Note: the PDK is modified. The flow below ran on ASAP7 with modified .lib files, in which the cells' delays, pin capacitances and power were randomly rescaled. The results are therefore not those of the original ASAP7. The other PDK files (.lef, .gds, wire RC) are unchanged.

`src/rtl/apb_slave_array.sv`:
```
// APB completer array: NUM_SLAVES independent register banks of DEPTH words,
// selected by a one-hot Pselx. Wait states are inserted before Pready, and
// malformed accesses are answered with Pslverr.
//
// Handshake: a transfer starts with a setup cycle (Pselx != 0, Penable = 0)
// while the FSM is IDLE. Pready is high for exactly one cycle. Prdata and
// Pslverr are meaningful only in that cycle. In WAIT, dropping Penable or
// changing Pselx abandons the transfer without a response. A write commits on
// the Pready cycle only if Penable is high, Pselx is unchanged and no error
// was flagged.
module apb_slave_array #(
  parameter int NUM_SLAVES  = 3,
  parameter int DEPTH       = 16,
  parameter int DATA_W      = 32,
  parameter int ADDR_W      = 32,
  parameter int WAIT_STATES = 0
) (
  input  logic                  Hclk,
  input  logic                  Hresetn,
  input  logic [NUM_SLAVES-1:0] Pselx,
  input  logic                  Penable,
  input  logic                  Pwrite,
  input  logic [ADDR_W-1:0]     Paddr,
  input  logic [DATA_W-1:0]     Pwdata,
  output logic [DATA_W-1:0]     Prdata,
  output logic                  Pready,
  output logic                  Pslverr,
  output logic [1:0]            dbg_state
);

  localparam int AW    = $clog2(DEPTH);
  localparam int SEL_W = (NUM_SLAVES > 1) ? $clog2(NUM_SLAVES) : 1;
  localparam int CNT_W = 4;

  typedef enum logic [1:0] {
    IDLE = 2'd0,
    WAIT = 2'd1,
    DONE = 2'd2
  } state_t;

  state_t                  state;
  logic [CNT_W-1:0]        wait_cnt;
  logic [NUM_SLAVES-1:0]   lat_sel;
  logic [SEL_W-1:0]        lat_idx;
  logic                    lat_write;
  logic [DATA_W-1:0]       lat_wdata;
  logic [AW-1:0]           lat_word;
  logic                    lat_err;
  logic [DATA_W-1:0]       bank [NUM_SLAVES][DEPTH];

  logic                    setup;
  logic                    sel_onehot;
  logic                    addr_err;
  logic                    req_err;
  logic [SEL_W-1:0]        sel_idx;
  logic [AW-1:0]           word_idx;

  assign dbg_state = state;

  // Decode the live bus: setup detection, bank index and error conditions.
  always_comb begin
    setup      = (Pselx != '0) && !Penable;
    sel_onehot = (Pselx != '0) && ((Pselx & (Pselx - NUM_SLAVES'(1))) == '0);
    addr_err   = (Paddr[1:0] != 2'b00) || ((Paddr >> (AW + 2)) != '0);
    req_err    = !sel_onehot || addr_err;
    word_idx   = Paddr[AW+1:2];
    // Lowest set bit wins; only relevant for the one-hot (error-free) case.
    sel_idx    = '0;
    for (int i = NUM_SLAVES - 1; i >= 0; i--) begin
      if (Pselx[i]) sel_idx = SEL_W'(i);
    end
  end

  // Transfer FSM, registered response outputs and bank storage.
  always_ff @(posedge Hclk or negedge Hresetn) begin
    if (!Hresetn) begin
      state     <= IDLE;
      wait_cnt  <= '0;
      lat_sel   <= '0;
      lat_idx   <= '0;
      lat_write <= 1'b0;
      lat_wdata <= '0;
      lat_word  <= '0;
      lat_err   <= 1'b0;
      Prdata    <= '0;
      Pready    <= 1'b0;
      Pslverr   <= 1'b0;
      for (int s = 0; s < NUM_SLAVES; s++) begin
        for (int w = 0; w < DEPTH; w++) begin
          bank[s][w] <= '0;
        end
      end
    end else begin
      case (state)
        IDLE: begin
          Pready <= 1'b0;
          if (setup) begin
            lat_sel   <= Pselx;
            lat_idx   <= sel_idx;
            lat_write <= Pwrite;
            lat_wdata <= Pwdata;
            lat_word  <= word_idx;
            lat_err   <= req_err;
            if (WAIT_STATES == 0) begin
              // Response loads straight from the live bus on entry to DONE.
              state   <= DONE;
              Pready  <= 1'b1;
              Pslverr <= req_err;
              Prdata  <= (!Pwrite && !req_err) ? bank[sel_idx][word_idx] : '0;
            end else begin
              state    <= WAIT;
              wait_cnt <= CNT_W'(WAIT_STATES);
            end
          end
        end
        WAIT: begin
          if (!Penable || (Pselx != lat_sel)) begin
            state <= IDLE;
          end else begin
            wait_cnt <= wait_cnt - CNT_W'(1);
            if (wait_cnt == CNT_W'(1)) begin
              state   <= DONE;
              Pready  <= 1'b1;
              Pslverr <= lat_err;
              Prdata  <= (!lat_write && !lat_err) ? bank[lat_idx][lat_word] : '0;
            end
          end
        end
        DONE: begin
          if (lat_write && !lat_err && Penable && (Pselx == lat_sel)) begin
            bank[lat_idx][lat_word] <= lat_wdata;
          end
          Pready <= 1'b0;
          state  <= IDLE;
        end
        default: begin
          Pready <= 1'b0;
          state  <= IDLE;
        end
      endcase
    end
  end

endmodule

```
`config.mk`:
```
export PLATFORM = asap7
export DESIGN_NAME = apb_slave_array
export DESIGN_NICKNAME = d
export VERILOG_FILES = /design/src/rtl/apb_slave_array.sv
export SDC_FILE = /design/constraint.sdc
export NUM_CORES = 2
export LEC_CHECK = 0
export BUFFER_PORTS_ARGS = -buffer_cell BUFx2_ASAP7_75t_R
export CORE_MARGIN = 0.5
export CORE_UTILIZATION = 39
export CORNER = WC
export CTS_BUF_LIST = BUFx2_ASAP7_75t_R
export DETAILED_ROUTE_END_ITERATION = 7
export GPL_ROUTABILITY_DRIVEN = 0
export SYNTH_ARGS = -nofsm -noshare
export SYNTH_HDL_FRONTEND = slang
export SYNTH_SLANG_ARGS = --single-unit
export WC_NLDM_LIB_FILES = /design/modified/asap7sc7p5t_AO_RVT_SS_nldm_211120.lib /design/modified/asap7sc7p5t_INVBUF_RVT_SS_nldm_220122.lib /design/modified/asap7sc7p5t_OA_RVT_SS_nldm_211120.lib /design/modified/asap7sc7p5t_SIMPLE_RVT_SS_nldm_211120.lib /design/modified/asap7sc7p5t_SEQ_RVT_SS_nldm_220123.lib
```
`constraint.sdc`:
```
# times in ps, capacitances in fF
create_clock -name Hclk -period 1550 [get_ports Hclk]
set_input_delay 465 -clock Hclk [delete_from_list [all_inputs] [get_ports Hclk]]
set_output_delay 465 -clock Hclk [all_outputs]
set_load 5 [all_outputs]
```
`asap7_excerpts/config.mk`:
```
# From asap7/config.mk (excerpt)
# The design's config.mk overrides what is set with ?=.
export DONT_USE_CELLS          = *x1p*_ASAP7* *xp*_ASAP7*
export DONT_USE_CELLS          += SDF* ICG*
export MIN_ROUTING_LAYER       ?= M2
export MIN_CLK_ROUTING_LAYER   ?= M4
export MAX_ROUTING_LAYER       ?= M7
```
`asap7_excerpts/tech.lef`:
```
# From asap7/lef/asap7_tech_1x_201209.lef (excerpt)
LAYER M1
  TYPE ROUTING ;
  DIRECTION VERTICAL ;
  PITCH 0.036 ;
  WIDTH 0.018 ;
END M1
LAYER M2
  TYPE ROUTING ;
  DIRECTION HORIZONTAL ;
  WIDTH 0.018 ;
  PITCH 0.045 0.036 ;
END M2
LAYER M3
  TYPE ROUTING ;
  DIRECTION VERTICAL ;
  PITCH 0.036 ;
  WIDTH 0.018 ;
END M3
LAYER M4
  TYPE ROUTING ;
  DIRECTION HORIZONTAL ;
  PITCH 0.048 ;
  WIDTH 0.024 ;
END M4
LAYER M5
  TYPE ROUTING ;
  DIRECTION VERTICAL ;
  PITCH 0.048 ;
  WIDTH 0.024 ;
END M5
LAYER M6
  TYPE ROUTING ;
  DIRECTION HORIZONTAL ;
  PITCH 0.064 ;
  WIDTH 0.032 ;
END M6
LAYER M7
  TYPE ROUTING ;
  DIRECTION VERTICAL ;
  PITCH 0.064 ;
  WIDTH 0.032 ;
  TYPE ROUTING ;
  DIRECTION VERTICAL ;
END M7
# From asap7/lef/asap7sc7p5t_28_R_1x_220121a.lef (excerpt)
SITE asap7sc7p5t
  CLASS CORE ;
  SIZE 0.054 BY 0.270 ;
END asap7sc7p5t
```
`asap7_excerpts/setRC.tcl`:
```
# From asap7/setRC.tcl (excerpt)
# Resistance in kohm and capacitance in fF, per um of wire. Final timing uses extracted values instead.
set_layer_rc -layer M2 -resistance 4.62311E-02 -capacitance 1.84542E-01
set_layer_rc -layer M3 -resistance 3.63251E-02 -capacitance 1.53955E-01
set_layer_rc -layer M4 -resistance 2.03083E-02 -capacitance 1.89434E-01
set_layer_rc -layer M5 -resistance 1.93005E-02 -capacitance 1.71593E-01
set_layer_rc -layer M6 -resistance 1.18619E-02 -capacitance 1.76146E-01
set_layer_rc -layer M7 -resistance 1.25311E-02 -capacitance 1.47030E-01
set_wire_rc -signal -resistance 3.23151E-02 -capacitance 1.73323E-01
set_wire_rc -clock -resistance 5.13971E-02 -capacitance 1.44549E-01
```
`asap7_excerpts/modified/cells.lib`:
```
/* Modified .lib (not the original ASAP7 values) */
/* Excerpt of the modified library that the flow read. Cells: for some kinds of gate, the type with
   the most total area after synthesis. Some cells of the worst setup path after synthesis are
   included. Some of that path's arcs have their delay table, with only the index points near the
   path's slews and loads. Of an arc's conditions, only those that set its delay on the path are
   kept. The other tables are samples, cut to their first index points. All files have the units and
   conditions of the first. Everything else is left out. */
/* /design/modified/asap7sc7p5t_AO_RVT_SS_nldm_211120.lib (modified) */
library (asap7sc7p5t_AO_RVT_SS_nldm_211120) {
  delay_model : table_lookup;
  capacitive_load_unit (1,ff);
  leakage_power_unit : "1pW";
  time_unit : "1ps";
  voltage_unit : "1V";
  nom_voltage : 0.63;
  lu_table_template (delay_template_7x7_x1) {
    variable_1 : input_net_transition;
    variable_2 : total_output_net_capacitance;
  }
  power_lut_template (power_template_7x7_x1) {
    variable_1 : input_transition_time;
    variable_2 : total_output_net_capacitance;
  }
  cell (AO32x2_ASAP7_75t_R) {
    area : 0.13122;
    pin (Y) {
      direction : output;
      function : "(A1 * A2 * A3) + (B1 * B2)";
      max_capacitance : 92.16;
      timing () {
        related_pin : "A1";
        timing_sense : positive_unate;
        timing_type : combinational;
        when : "(A2 * A3 * !B1 * !B2)";
        cell_rise (delay_template_7x7_x1) {
          index_1 ("20, 40, 80");
          index_2 ("1.44, 2.88");
          values ( \
            "36.9608, 42.4645", \
            "42.3769, 47.7971", \
            "51.7348, 57.2756" \
          );
        }
      }
    }
    pin (A1) {
      direction : input;
      capacitance : 0.496866;
    }
    pin (A2) {
      direction : input;
      capacitance : 0.40247;
    }
    pin (A3) {
      direction : input;
      capacitance : 0.452072;
    }
    pin (B1) {
      direction : input;
      capacitance : 0.43782;
    }
    pin (B2) {
      direction : input;
      capacitance : 0.391975;
    }
  }
  cell (AOI21x1_ASAP7_75t_R) {
    area : 0.11664;
    leakage_power () {
      value : 1121.44;
    }
    pin (Y) {
      direction : output;
      function : "(!A1 * !B) + (!A2 * !B)";
      max_capacitance : 23.04;
      internal_power () {
        related_pin : "B";
        when : "(!A1 * !A2)";
        rise_power (power_template_7x7_x1) {
          index_1 ("5, 10, 20");
          index_2 ("0.36, 0.72");
          values ( \
            "0.256835, 0.25998", \
            "0.252408, 0.254076", \
            "0.2473, 0.248942" \
          );
        }
      }
    }
    pin (A1) {
      direction : input;
      capacitance : 1.08092;
    }
    pin (A2) {
      direction : input;
      capacitance : 0.92962;
    }
    pin (B) {
      direction : input;
      capacitance : 1.11967;
    }
  }
}
/* /design/modified/asap7sc7p5t_INVBUF_RVT_SS_nldm_220122.lib (modified) */
library (asap7sc7p5t_INVBUF_RVT_SS_nldm_211120) {
  lu_table_template (delay_template_7x7_x1) {
    variable_1 : input_net_transition;
    variable_2 : total_output_net_capacitance;
  }
  cell (BUFx2_ASAP7_75t_R) {
    area : 0.0729;
    leakage_power () {
      value : 1056.1;
    }
    pin (Y) {
      direction : output;
      function : "A";
      max_capacitance : 92.16;
    }
    pin (A) {
      direction : input;
      capacitance : 0.44572;
    }
  }
  cell (BUFx6f_ASAP7_75t_R) {
    area : 0.1458;
    pin (Y) {
      direction : output;
      function : "A";
      max_capacitance : 184.32;
      timing () {
        related_pin : "A";
        timing_sense : positive_unate;
        timing_type : combinational;
        cell_rise (delay_template_7x7_x1) {
          index_1 ("40, 80");
          index_2 ("2.88, 5.76");
          values ( \
            "39.542, 44.058", \
            "50.7755, 55.5269" \
          );
        }
      }
    }
    pin (A) {
      direction : input;
      capacitance : 0.984931;
    }
  }
  cell (INVx1_ASAP7_75t_R) {
    area : 0.04374;
    leakage_power () {
      value : 565.726;
    }
    pin (Y) {
      direction : output;
      function : "!A";
      max_capacitance : 46.08;
      timing () {
        related_pin : "A";
        timing_sense : negative_unate;
        timing_type : combinational;
        cell_rise (delay_template_7x7_x1) {
          index_1 ("5, 10, 20");
          index_2 ("0.72, 1.44");
          values ( \
            "8.84307, 13.0147", \
            "10.4179, 14.6183", \
            "13.5369, 17.8256" \
          );
        }
      }
    }
    pin (A) {
      direction : input;
      capacitance : 0.590341;
    }
  }
}
/* /design/modified/asap7sc7p5t_OA_RVT_SS_nldm_211120.lib (modified) */
library (asap7sc7p5t_OA_RVT_SS_nldm_211120) {
  lu_table_template (delay_template_7x7_x1) {
    variable_1 : input_net_transition;
    variable_2 : total_output_net_capacitance;
  }
  cell (OA21x2_ASAP7_75t_R) {
    area : 0.10206;
    leakage_power () {
      value : 1921.67;
    }
    pin (Y) {
      direction : output;
      function : "(A1 * B) + (A2 * B)";
      max_capacitance : 92.16;
      timing () {
        related_pin : "A1";
        timing_sense : positive_unate;
        timing_type : combinational;
        cell_rise (delay_template_7x7_x1) {
          index_1 ("5, 10");
          index_2 ("1.44, 2.88, 5.76");
          values ( \
            "25.3657, 30.2396, 38.7463", \
            "26.6519, 31.5324, 40.042" \
          );
        }
      }
    }
    pin (A1) {
      direction : input;
      capacitance : 0.554045;
    }
    pin (A2) {
      direction : input;
      capacitance : 0.586358;
    }
    pin (B) {
      direction : input;
      capacitance : 0.574137;
    }
  }
}
/* /design/modified/asap7sc7p5t_SIMPLE_RVT_SS_nldm_211120.lib (modified) */
library (asap7sc7p5t_SIMPLE_RVT_SS_nldm_211120) {
  lu_table_template (delay_template_7x7_x1) {
    variable_1 : input_net_transition;
    variable_2 : total_output_net_capacitance;
  }
  power_lut_template (power_template_7x7_x1) {
    variable_1 : input_transition_time;
    variable_2 : total_output_net_capacitance;
  }
  cell (AND2x2_ASAP7_75t_R) {
    area : 0.08748;
    leakage_power () {
      value : 1603.51;
    }
    pin (Y) {
      direction : output;
      function : "(A * B)";
      max_capacitance : 92.16;
      timing () {
        related_pin : "A";
        timing_sense : positive_unate;
        timing_type : combinational;
        cell_rise (delay_template_7x7_x1) {
          index_1 ("5, 10");
          index_2 ("1.44, 2.88, 5.76");
          values ( \
            "27.4817, 32.992, 42.6975", \
            "28.8665, 34.3742, 44.0864" \
          );
        }
      }
      internal_power () {
        related_pin : "B";
        rise_power (power_template_7x7_x1) {
          index_1 ("5, 10");
          index_2 ("1.44, 2.88");
          values ( \
            "0.168006, 0.175327", \
            "0.165952, 0.172787" \
          );
        }
      }
    }
    pin (A) {
      direction : input;
      capacitance : 0.465396;
    }
    pin (B) {
      direction : input;
      capacitance : 0.510004;
    }
  }
  cell (NAND2x1_ASAP7_75t_R) {
    area : 0.08748;
    leakage_power () {
      value : 795.522;
    }
    pin (Y) {
      direction : output;
      function : "(!A) + (!B)";
      max_capacitance : 46.08;
      timing () {
        related_pin : "A";
        timing_sense : negative_unate;
        timing_type : combinational;
        cell_rise (delay_template_7x7_x1) {
          index_1 ("5, 10");
          index_2 ("0.72, 1.44");
          values ( \
            "10.8693, 14.3158", \
            "12.0632, 15.5393" \
          );
        }
      }
    }
    pin (A) {
      direction : input;
      capacitance : 0.776915;
    }
    pin (B) {
      direction : input;
      capacitance : 0.776533;
    }
  }
  cell (NOR2x1_ASAP7_75t_R) {
    area : 0.08748;
    leakage_power () {
      value : 1501.31;
    }
    pin (Y) {
      direction : output;
      function : "(!A * !B)";
      max_capacitance : 46.08;
    }
    pin (A) {
      direction : input;
      capacitance : 0.68635;
    }
    pin (B) {
      direction : input;
      capacitance : 0.697627;
    }
  }
  cell (NOR2x2_ASAP7_75t_R) {
    area : 0.1458;
    pin (Y) {
      direction : output;
      function : "(!A * !B)";
      max_capacitance : 92.16;
      timing () {
        related_pin : "B";
        timing_sense : negative_unate;
        timing_type : combinational;
        cell_rise (delay_template_7x7_x1) {
          index_1 ("20, 40");
          index_2 ("2.88, 5.76");
          values ( \
            "18.9027, 27.1203", \
            "23.8276, 32.6875" \
          );
        }
      }
    }
    pin (A) {
      direction : input;
      capacitance : 1.32139;
    }
    pin (B) {
      direction : input;
      capacitance : 1.40687;
    }
  }
  cell (OR3x1_ASAP7_75t_R) {
    area : 0.08748;
    leakage_power () {
      value : 612.887;
    }
    pin (Y) {
      direction : output;
      function : "(A) + (B) + (C)";
      max_capacitance : 46.08;
    }
    pin (A) {
      direction : input;
      capacitance : 0.560163;
    }
    pin (B) {
      direction : input;
      capacitance : 0.521121;
    }
    pin (C) {
      direction : input;
      capacitance : 0.521652;
    }
  }
  cell (OR4x1_ASAP7_75t_R) {
    area : 0.10206;
    pin (Y) {
      direction : output;
      function : "(A) + (B) + (C) + (D)";
      max_capacitance : 46.08;
      timing () {
        related_pin : "D";
        timing_sense : positive_unate;
        timing_type : combinational;
        cell_fall (delay_template_7x7_x1) {
          index_1 ("5, 10, 20, 40");
          index_2 ("0.72, 1.44, 2.88");
          values ( \
            "60.295, 66.969, 77.7104", \
            "61.3847, 68.073, 78.7771", \
            "63.2873, 69.9843, 80.6851", \
            "66.6653, 73.3701, 84.0626" \
          );
        }
      }
    }
    pin (A) {
      direction : input;
      capacitance : 0.565068;
    }
    pin (B) {
      direction : input;
      capacitance : 0.520078;
    }
    pin (C) {
      direction : input;
      capacitance : 0.51597;
    }
    pin (D) {
      direction : input;
      capacitance : 0.535445;
    }
  }
  cell (OR5x1_ASAP7_75t_R) {
    area : 0.11664;
    pin (Y) {
      direction : output;
      function : "(A) + (B) + (C) + (D) + (E)";
      max_capacitance : 46.08;
      timing () {
        related_pin : "E";
        timing_sense : positive_unate;
        timing_type : combinational;
        cell_fall (delay_template_7x7_x1) {
          index_1 ("10, 20, 40");
          index_2 ("0.72, 1.44, 2.88");
          values ( \
            "76.1101, 83.6297, 95.5006", \
            "78.1362, 85.6424, 97.4892", \
            "81.4045, 88.9068, 100.785" \
          );
        }
      }
    }
    pin (A) {
      direction : input;
      capacitance : 0.492719;
    }
    pin (B) {
      direction : input;
      capacitance : 0.443434;
    }
    pin (C) {
      direction : input;
      capacitance : 0.441858;
    }
    pin (D) {
      direction : input;
      capacitance : 0.443163;
    }
    pin (E) {
      direction : input;
      capacitance : 0.481103;
    }
  }
  cell (TIEHIx1_ASAP7_75t_R) {
    area : 0.04374;
    leakage_power () {
      value : 1.20752;
    }
    pin (H) {
      direction : output;
      function : "1";
    }
  }
  cell (XNOR2x2_ASAP7_75t_R) {
    area : 0.16038;
    leakage_power () {
      value : 3247.16;
    }
    pin (Y) {
      direction : output;
      function : "(A * B) + (!A * !B)";
      max_capacitance : 92.16;
      timing () {
        related_pin : "A";
        timing_sense : positive_unate;
        timing_type : combinational;
        when : "B";
        cell_rise (delay_template_7x7_x1) {
          index_1 ("5, 10, 20");
          index_2 ("1.44, 2.88");
          values ( \
            "21.2691, 25.1943", \
            "22.1518, 26.0784", \
            "23.8915, 27.8109" \
          );
        }
      }
    }
    pin (A) {
      direction : input;
      capacitance : 0.84806;
    }
    pin (B) {
      direction : input;
      capacitance : 0.807264;
    }
  }
}
/* /design/modified/asap7sc7p5t_SEQ_RVT_SS_nldm_220123.lib (modified) */
library (asap7sc7p5t_SEQ_RVT_SS_nldm_220123) {
  lu_table_template (delay_template_7x7) {
    variable_1 : input_net_transition;
    variable_2 : total_output_net_capacitance;
  }
  power_lut_template (passive_power_template_7x1) {
    variable_1 : input_transition_time;
  }
  cell (DFFASRHQNx1_ASAP7_75t_R) {
    area : 0.37908;
    leakage_power () {
      value : 2362.59;
    }
    pin (QN) {
      direction : output;
      function : "IQN";
      max_capacitance : 46.08;
      timing () {
        related_pin : "CLK";
        timing_sense : non_unate;
        timing_type : rising_edge;
        cell_rise (delay_template_7x7) {
          index_1 ("5, 10");
          index_2 ("0.72, 1.44, 2.88");
          values ( \
            "85.2145, 94.4023, 109.638", \
            "87.296, 96.5004, 111.731" \
          );
        }
      }
    }
    pin (CLK) {
      direction : input;
      capacitance : 0.416623;
      internal_power () {
        when : "(!D * !RESETN * !SETN * !QN)";
        rise_power (passive_power_template_7x1) {
          index_1 ("5, 10");
          values ( \
            "0.301421, 0.299188" \
          );
        }
      }
    }
    pin (D) {
      direction : input;
      capacitance : 0.506699;
    }
    pin (RESETN) {
      direction : input;
      capacitance : 0.675864;
    }
    pin (SETN) {
      direction : input;
      capacitance : 0.985354;
    }
    ff (IQN,IQNN) {
      clear : "!SETN";
      clocked_on : "CLK";
      next_state : "!D";
      preset : "!RESETN";
    }
  }
}
```
# results with the modified .lib
Word level (Yosys, flattened, before mapping)
Cells that the tools add are included.

storage, ports and cells
  memory bits (writable) = 0
  word-level logic and storage cells = 150
  register bits = 1619
  memories kept = 0
  bits in latches = 0
  bits in read-only memories = 0
  output and inout bits = 36
  input port bits = 71

cells by class
  shift-type cells = 0
  add/sub/neg operators = 2
  eq/ne operators = 9
  bitwise gates (word level) = 6
  div/mod/pow operators = 0
  reduce and logical (&&, ||, !) cells = 30
  multiplexer cells = 38
  order comparisons = 6
  multiply operators = 0

operators with widths
  cell                count
  $mux 512            5
  $bmux 512 s2        2
  $bwmux 1536         1
  $demux 512 s2       1
  $mux 32             10
  $bmux 32 s4         2
  $demux 32 s4        1
  $pmux 32 s2         1
  $reduce_bool 32->1  1
  $mux 2              6
  $ge 5x5->1 const B  2
  $not 4->5           2
  $reduce_and 2->1    5
  $logic_and 1x1->1   9
  $ge 3x3->1 const B  2
  $logic_not 1->1     6
  $mux 1              6
  $ne 2x2->1 const B  3
  $not 2->3           2
  $lt 5x1->1 const B  1
  $eq 4x1->1 const B  1
  $pmux 1 s2          2
  $pmux 2 s2          1
  $reduce_and 4->1    1
  15 further kinds    18

Longest topological paths before layout
  depth after elaboration = 13
  gate-level depth with buffers = 10
  mapped depth without buffers = 7

Worst setup path before layout
Ideal clock, no wire load.

  kind = input to register
  start point = in Paddr[7]
  end point = reg Prdata[18]
  path buffers = 1
  setup slack = 649.1 ps
  setup time = 39.4 ps
  required time = 1510.6 ps
  cell stages on the path = 7
  arrival time = 861.5 ps
  cell sequence = OR4x1 OR5x1 OR5x1 OR4x1 NOR2x2 BUFx6f AO32x2

between the ends
  word-level cells in the longest chain between the ends = 8

ends and longest elaborated chain
  item                  line  source
  start, declared       23    input logic [ADDR_W-1:0] Paddr,
  $reduce_bool 32->1    64    addr_err = (Paddr[1:0] != 2'b00) || ((Paddr >> (AW + 2)) != '0);
  $logic_or 1x1->1      64
  $logic_or 1x1->1      65    req_err = !sel_onehot || addr_err;
  $logic_not 1->1       109   Prdata <= (!Pwrite && !req_err) ? bank[sel_idx][word_idx] : '0;
  $logic_and 1x1->1     109
  $mux 32               109
  $mux 32               97    if (setup) begin
  $pmux 32 s2           94    case (state)
  end signal, assigned  109
  end signal, assigned  125   Prdata <= (!lat_write && !lat_err) ? bank[lat_idx][lat_word] : '0;
  end, declared         25    output logic [DATA_W-1:0] Prdata,

No other way between the ends. The select of a mux whose other input is x is not followed.
A chain may end at the register's enable or synchronous reset.

Final worst setup path
  start point = reg state[1] (netlist: dbg_state[1])
  end point = out dbg_state[1]

RTL lines
  item                    line  source
  start, declared         41    state_t state;
  start signal, assigned  77    state <= IDLE;
  start signal, assigned  106   state <= DONE;
  start signal, assigned  111   state <= WAIT;
  end, declared           28    output logic [1:0] dbg_state

No word-level cell between the ends.

The excerpt's cells in the synthesized netlist
cells by type
  cell type         count  area (um^2)
  DFFASRHQNx1       1613   611.456
  AOI21x1           1338   156.064
  AND2x2            1422   124.397
  BUFx2             668    48.697
  NAND2x1           510    44.615
  OA21x2            356    36.333
  OR3x1             193    16.884
  INVx1             276    12.072
  OR4x1             47     4.797
  NOR2x1            41     3.587
  OR5x1             11     1.283
  BUFx6f            4      0.583
  AO32x2            4      0.525
  XNOR2x2           2      0.321
  NOR2x2            1      0.146
  TIEHIx1           1      0.044
  other types (25)  1812   203.172
  all cells         8299   1264.975

Slew, load and delay along the worst setup path after synthesis
Ideal clock, no wire load.

start of the path
  kind = input to register
  arrival at the input port = 465.0 ps

arcs
  cell type  pins   edge in and out  slew at the input (ps)  load (fF)  arc delay (ps)  output arrival (ps)
  OR4x1      D->Y   fall->fall       0.0                     0.48       57.0            522.0
  OR5x1      E->Y   fall->fall       21.0                    0.48       75.8            597.8
  OR5x1      E->Y   fall->fall       24.9                    0.54       77.0            674.8
  OR4x1      D->Y   fall->fall       25.5                    1.99       75.0            749.8
  NOR2x2     B->Y   fall->rise       37.6                    5.66       31.7            781.5
  BUFx6f     A->Y   rise->rise       44.8                    5.65       45.3            826.8
  AO32x2     A1->Y  rise->rise       24.8                    0.51       34.7            861.5

at the end point
  arrival time = 861.5 ps
  required time = 1510.6 ps
  setup slack = 649.1 ps

# results with the modified .lib
==> flow_metrics.env <==
export IMPL_synthArstFlopShare=1.00
export IMPL_cts_tree="done"
export IMPL_finalHoldViolCount=0
export IMPL_hpwl_um=23500
export IMPL_crit_type="reg2out"
export IMPL_cp_max_fo=4
export IMPL_fillerInstances=15430
export IMPL_cap_violations=0
export IMPL_critPathMaxStageDelay_ps=163
export IMPL_synthDistinctLibCells=41
export IMPL_post_cts_resized=0
export IMPL_synthAdderAreaFrac=0
export IMPL_die_area_sq_um=3360
export IMPL_slowest_stage="DFFASRHQNx1"
export IMPL_holdPathStages=2
export IMPL_syn2layout_area_growth_pct=7.58
export IMPL_grt_pass1_vias=78934
export IMPL_syn_area_sq_um=1260
export IMPL_synth_comb_area_leader="compound AO/OA/AOI/OAI gates"
export IMPL_synth_ff_latch_count=1613
export IMPL_total_power_mw=2.02
export IMPL_synth_compound_area_share=0.259
export IMPL_synth_xor_area_share=0.000380
export IMPL_min_path_type="reg2reg"
export IMPL_clock_latency_ps=330
export IMPL_antenna_cells=0
export IMPL_setup_tns_final_ps=0
export IMPL_holdBufCountCts=0
export IMPL_overflow=0
export IMPL_worst_endpoint_required_ps=1085
export IMPL_postSynthAreaPerCell_sq_um=0.152
export IMPL_cts_root_buf="BUFx2"
export IMPL_drc=0
export IMPL_period_needed_ps=1032
export IMPL_reg2reg_depth=8
export IMPL_ys_seq_area_frac=0.483
export IMPL_crit_path_end_kind="output port"
export IMPL_die_height_um=58.0
export IMPL_synth_warnings=1
export IMPL_slew_violations=0
export IMPL_io_pins=107
export IMPL_power_density_nw_per_um2=1480
export IMPL_drt_initial_drc_count=2254
export IMPL_clkSinkCount=1613
export IMPL_start_util=0.392
export IMPL_final_nets=9805
export IMPL_wl_per_cell_um=3.61
export IMPL_dr_pass1_iters=6
export IMPL_maxSlewHeadroom=0.0816
export IMPL_ir_drop_uv=665
export IMPL_rsz0062_at_grt="false"
export IMPL_track_usage=0.133
export IMPL_grt_pass1_wl_um=53700
export IMPL_postCtsSetupBuffers=0
export IMPL_netlist_instances=8299
export IMPL_status="complete, no violations"
export IMPL_fmax_mhz=969
export IMPL_vias=92190
export IMPL_setup_violations=0
export IMPL_max_slew_worst_pin_slew_ps=294
export IMPL_die_w_um=58.0
export IMPL_ys_top_cells_by_count="DFFASRHQNx1, AND2x2, AOI21x1"
export IMPL_synthSimpleGateAreaFrac=0.193
export IMPL_critPathArrivalTime_ps=567
export IMPL_grt_max_degree=82
export IMPL_coreArea_sq_um=3220
export IMPL_ant_nets=0
export IMPL_final_setup_skew_ps=41.0
export IMPL_final_layout_size_suffix_gt1_frac=0.313
export IMPL_cts_made_buffers=331
export IMPL_power_leakage_nw=9690
export IMPL_via_per_inst=8.73
export IMPL_cts_htree_levels=5
export IMPL_clk_path_buf_depth=4
export IMPL_clkTransAtPathRegs_ps=42
export IMPL_synth_flop_cell="DFFASRHQNx1"
export IMPL_period_share=0.666
export IMPL_synth_area_leaders="DFFASRHQNx1, AOI21x1, AND2x2"
export IMPL_rows=210
export IMPL_yosysMostFrequentCell="DFFASRHQNx1"
export IMPL_critPathLaunchType="flip-flop"
export IMPL_synth_top_cell_by_area="DFFASRHQNx1"
export IMPL_worstPathCellList="INVx2 > BUFx2"
export IMPL_portBuffers=105
export IMPL_yosysTopAreaCellShare=0.483
export IMPL_drt_wl_total_um=38100
## power by group
group	internal [mW]	switching, mW
Clock	0.253	0.356
Sequential	1.11	0.00553
Combinational	0.0733	0.212
## worst max-delay path: cells and delay by family, from the launching register on
family | cells | cell delay (ps)
flip-flops | 1 | 163
buffers and inverters | 2 | 84
## logic make-up (layout without fill, tap and decap cells)
logic type | Yosys count | after routing
DFF | 1613 | 1613
xor gates and xnor gates | 3 | 3
and+or+nand+nor | 2766 | 2766
buffers and inverters | 1170 | 1182
AOI/OAI and AO/OA | 2745 | 2745
other | 2 | 1614
## cell usage in the layout (no fill, tap or decap), types with 2 or more instances in the layout
cell / n
AND2x2: 1422
AND2x4: 3
AND3x1: 489
AND4x1: 32
AO211x2: 4
AO21x1: 281
AO221x1: 9
AO22x2: 14
AO32x1: 14
AO32x2: 4
AOI211x1: 273
AOI21x1: 1338
BUFx2: 564
BUFx3: 176
BUFx4: 2
BUFx6f: 101
BUFx8: 5
DFFASRHQNx1: 1613
INVx1: 299
INVx2: 20
INVx3: 6
INVx4: 7
NAND2x1: 510
NAND2x2: 2
NAND3x1: 2
NOR2x1: 41
OA211x2: 308
OA21x2: 356
OA22x2: 6
OA31x2: 10
OA33x2: 79
OAI21x1: 25
OAI22x1: 23
OR2x2: 13
OR3x1: 193
OR4x1: 47
OR5x1: 11
TIEHIx1: 1613
XNOR2x2: 2
## per-layer routing
layer / track usage / vias to the layer above / wire length (um) / part of all wire
M4: 0.0470 / 718 / 5610 / 0.15
M6: 0 / 4 / 5 / 0.00013
M2: 0.312 / 54210 / 13000 / 0.34
M1: - / 29718 / - / -
M7: 0.000393 / - / 14 / 0.00037
M5: 0.0234 / 14 / 994 / 0.026
M3: 0.269 / 7526 / 18500 / 0.48
## sequential cells by signal, indices dropped and copies added (netlist names)
signal and cells:
bank 1536, lat_write 1, Prdata 32, dbg_state 1, lat_idx 2, Pready 1, lat_sel 3, lat_wdata 32
Pslverr 1, lat_word 4
## final timing paths
kind / endpoint / slack (ps) / from
setup reg to reg: bank[714] / 659 / dbg_state[1]
max in group asynchronous: bank[1464] / 918 / Hresetn
hold / removal: Prdata[28] / 100 / Prdata[28]
hold reg to reg: Prdata[28] / 100 / Prdata[28]
setup / recovery: dbg_state[1] / 518 / dbg_state[1]
min in group asynchronous: bank[436] / 163 / Hresetn
## per-stage QoR
step / instance area, sq um / util / setup slack, ps / cells / hold slack, ps
floorplan: 1340 / - / 649 / 9911 / 86.0
global placement: 1320 / 0.411 / 302 / 10033 / 100
detailed placement: 1320 / 0.411 / 295 / 10033 / 101
CTS: 1360 / 0.422 / 492 / 10555 / 99.7
global route: 1360 / 0.422 / 456 / 10555 / 84.7
finish: 1360 / 0.422 / 518 / 10555 / 99.9
## cell type report
| class | count | area (sq um) | area share |
|---|---|---|---|
| inverter | 278 | 12.5 | 0.00916 |
| tap | 632 | 18.4 | 0.0135 |
| multi-input combinational | 5514 | 573 | 0.421 |
| clock inverter | 56 | 3.05 | 0.00224 |
| tie | 1614 | 70.6 | 0.0519 |
| clock buffer | 466 | 34.0 | 0.0250 |
| sequential | 1613 | 611 | 0.449 |
| timing repair buffer | 382 | 38.3 | 0.0282 |
No activity file was read; power rests on OpenSTA's default activity.
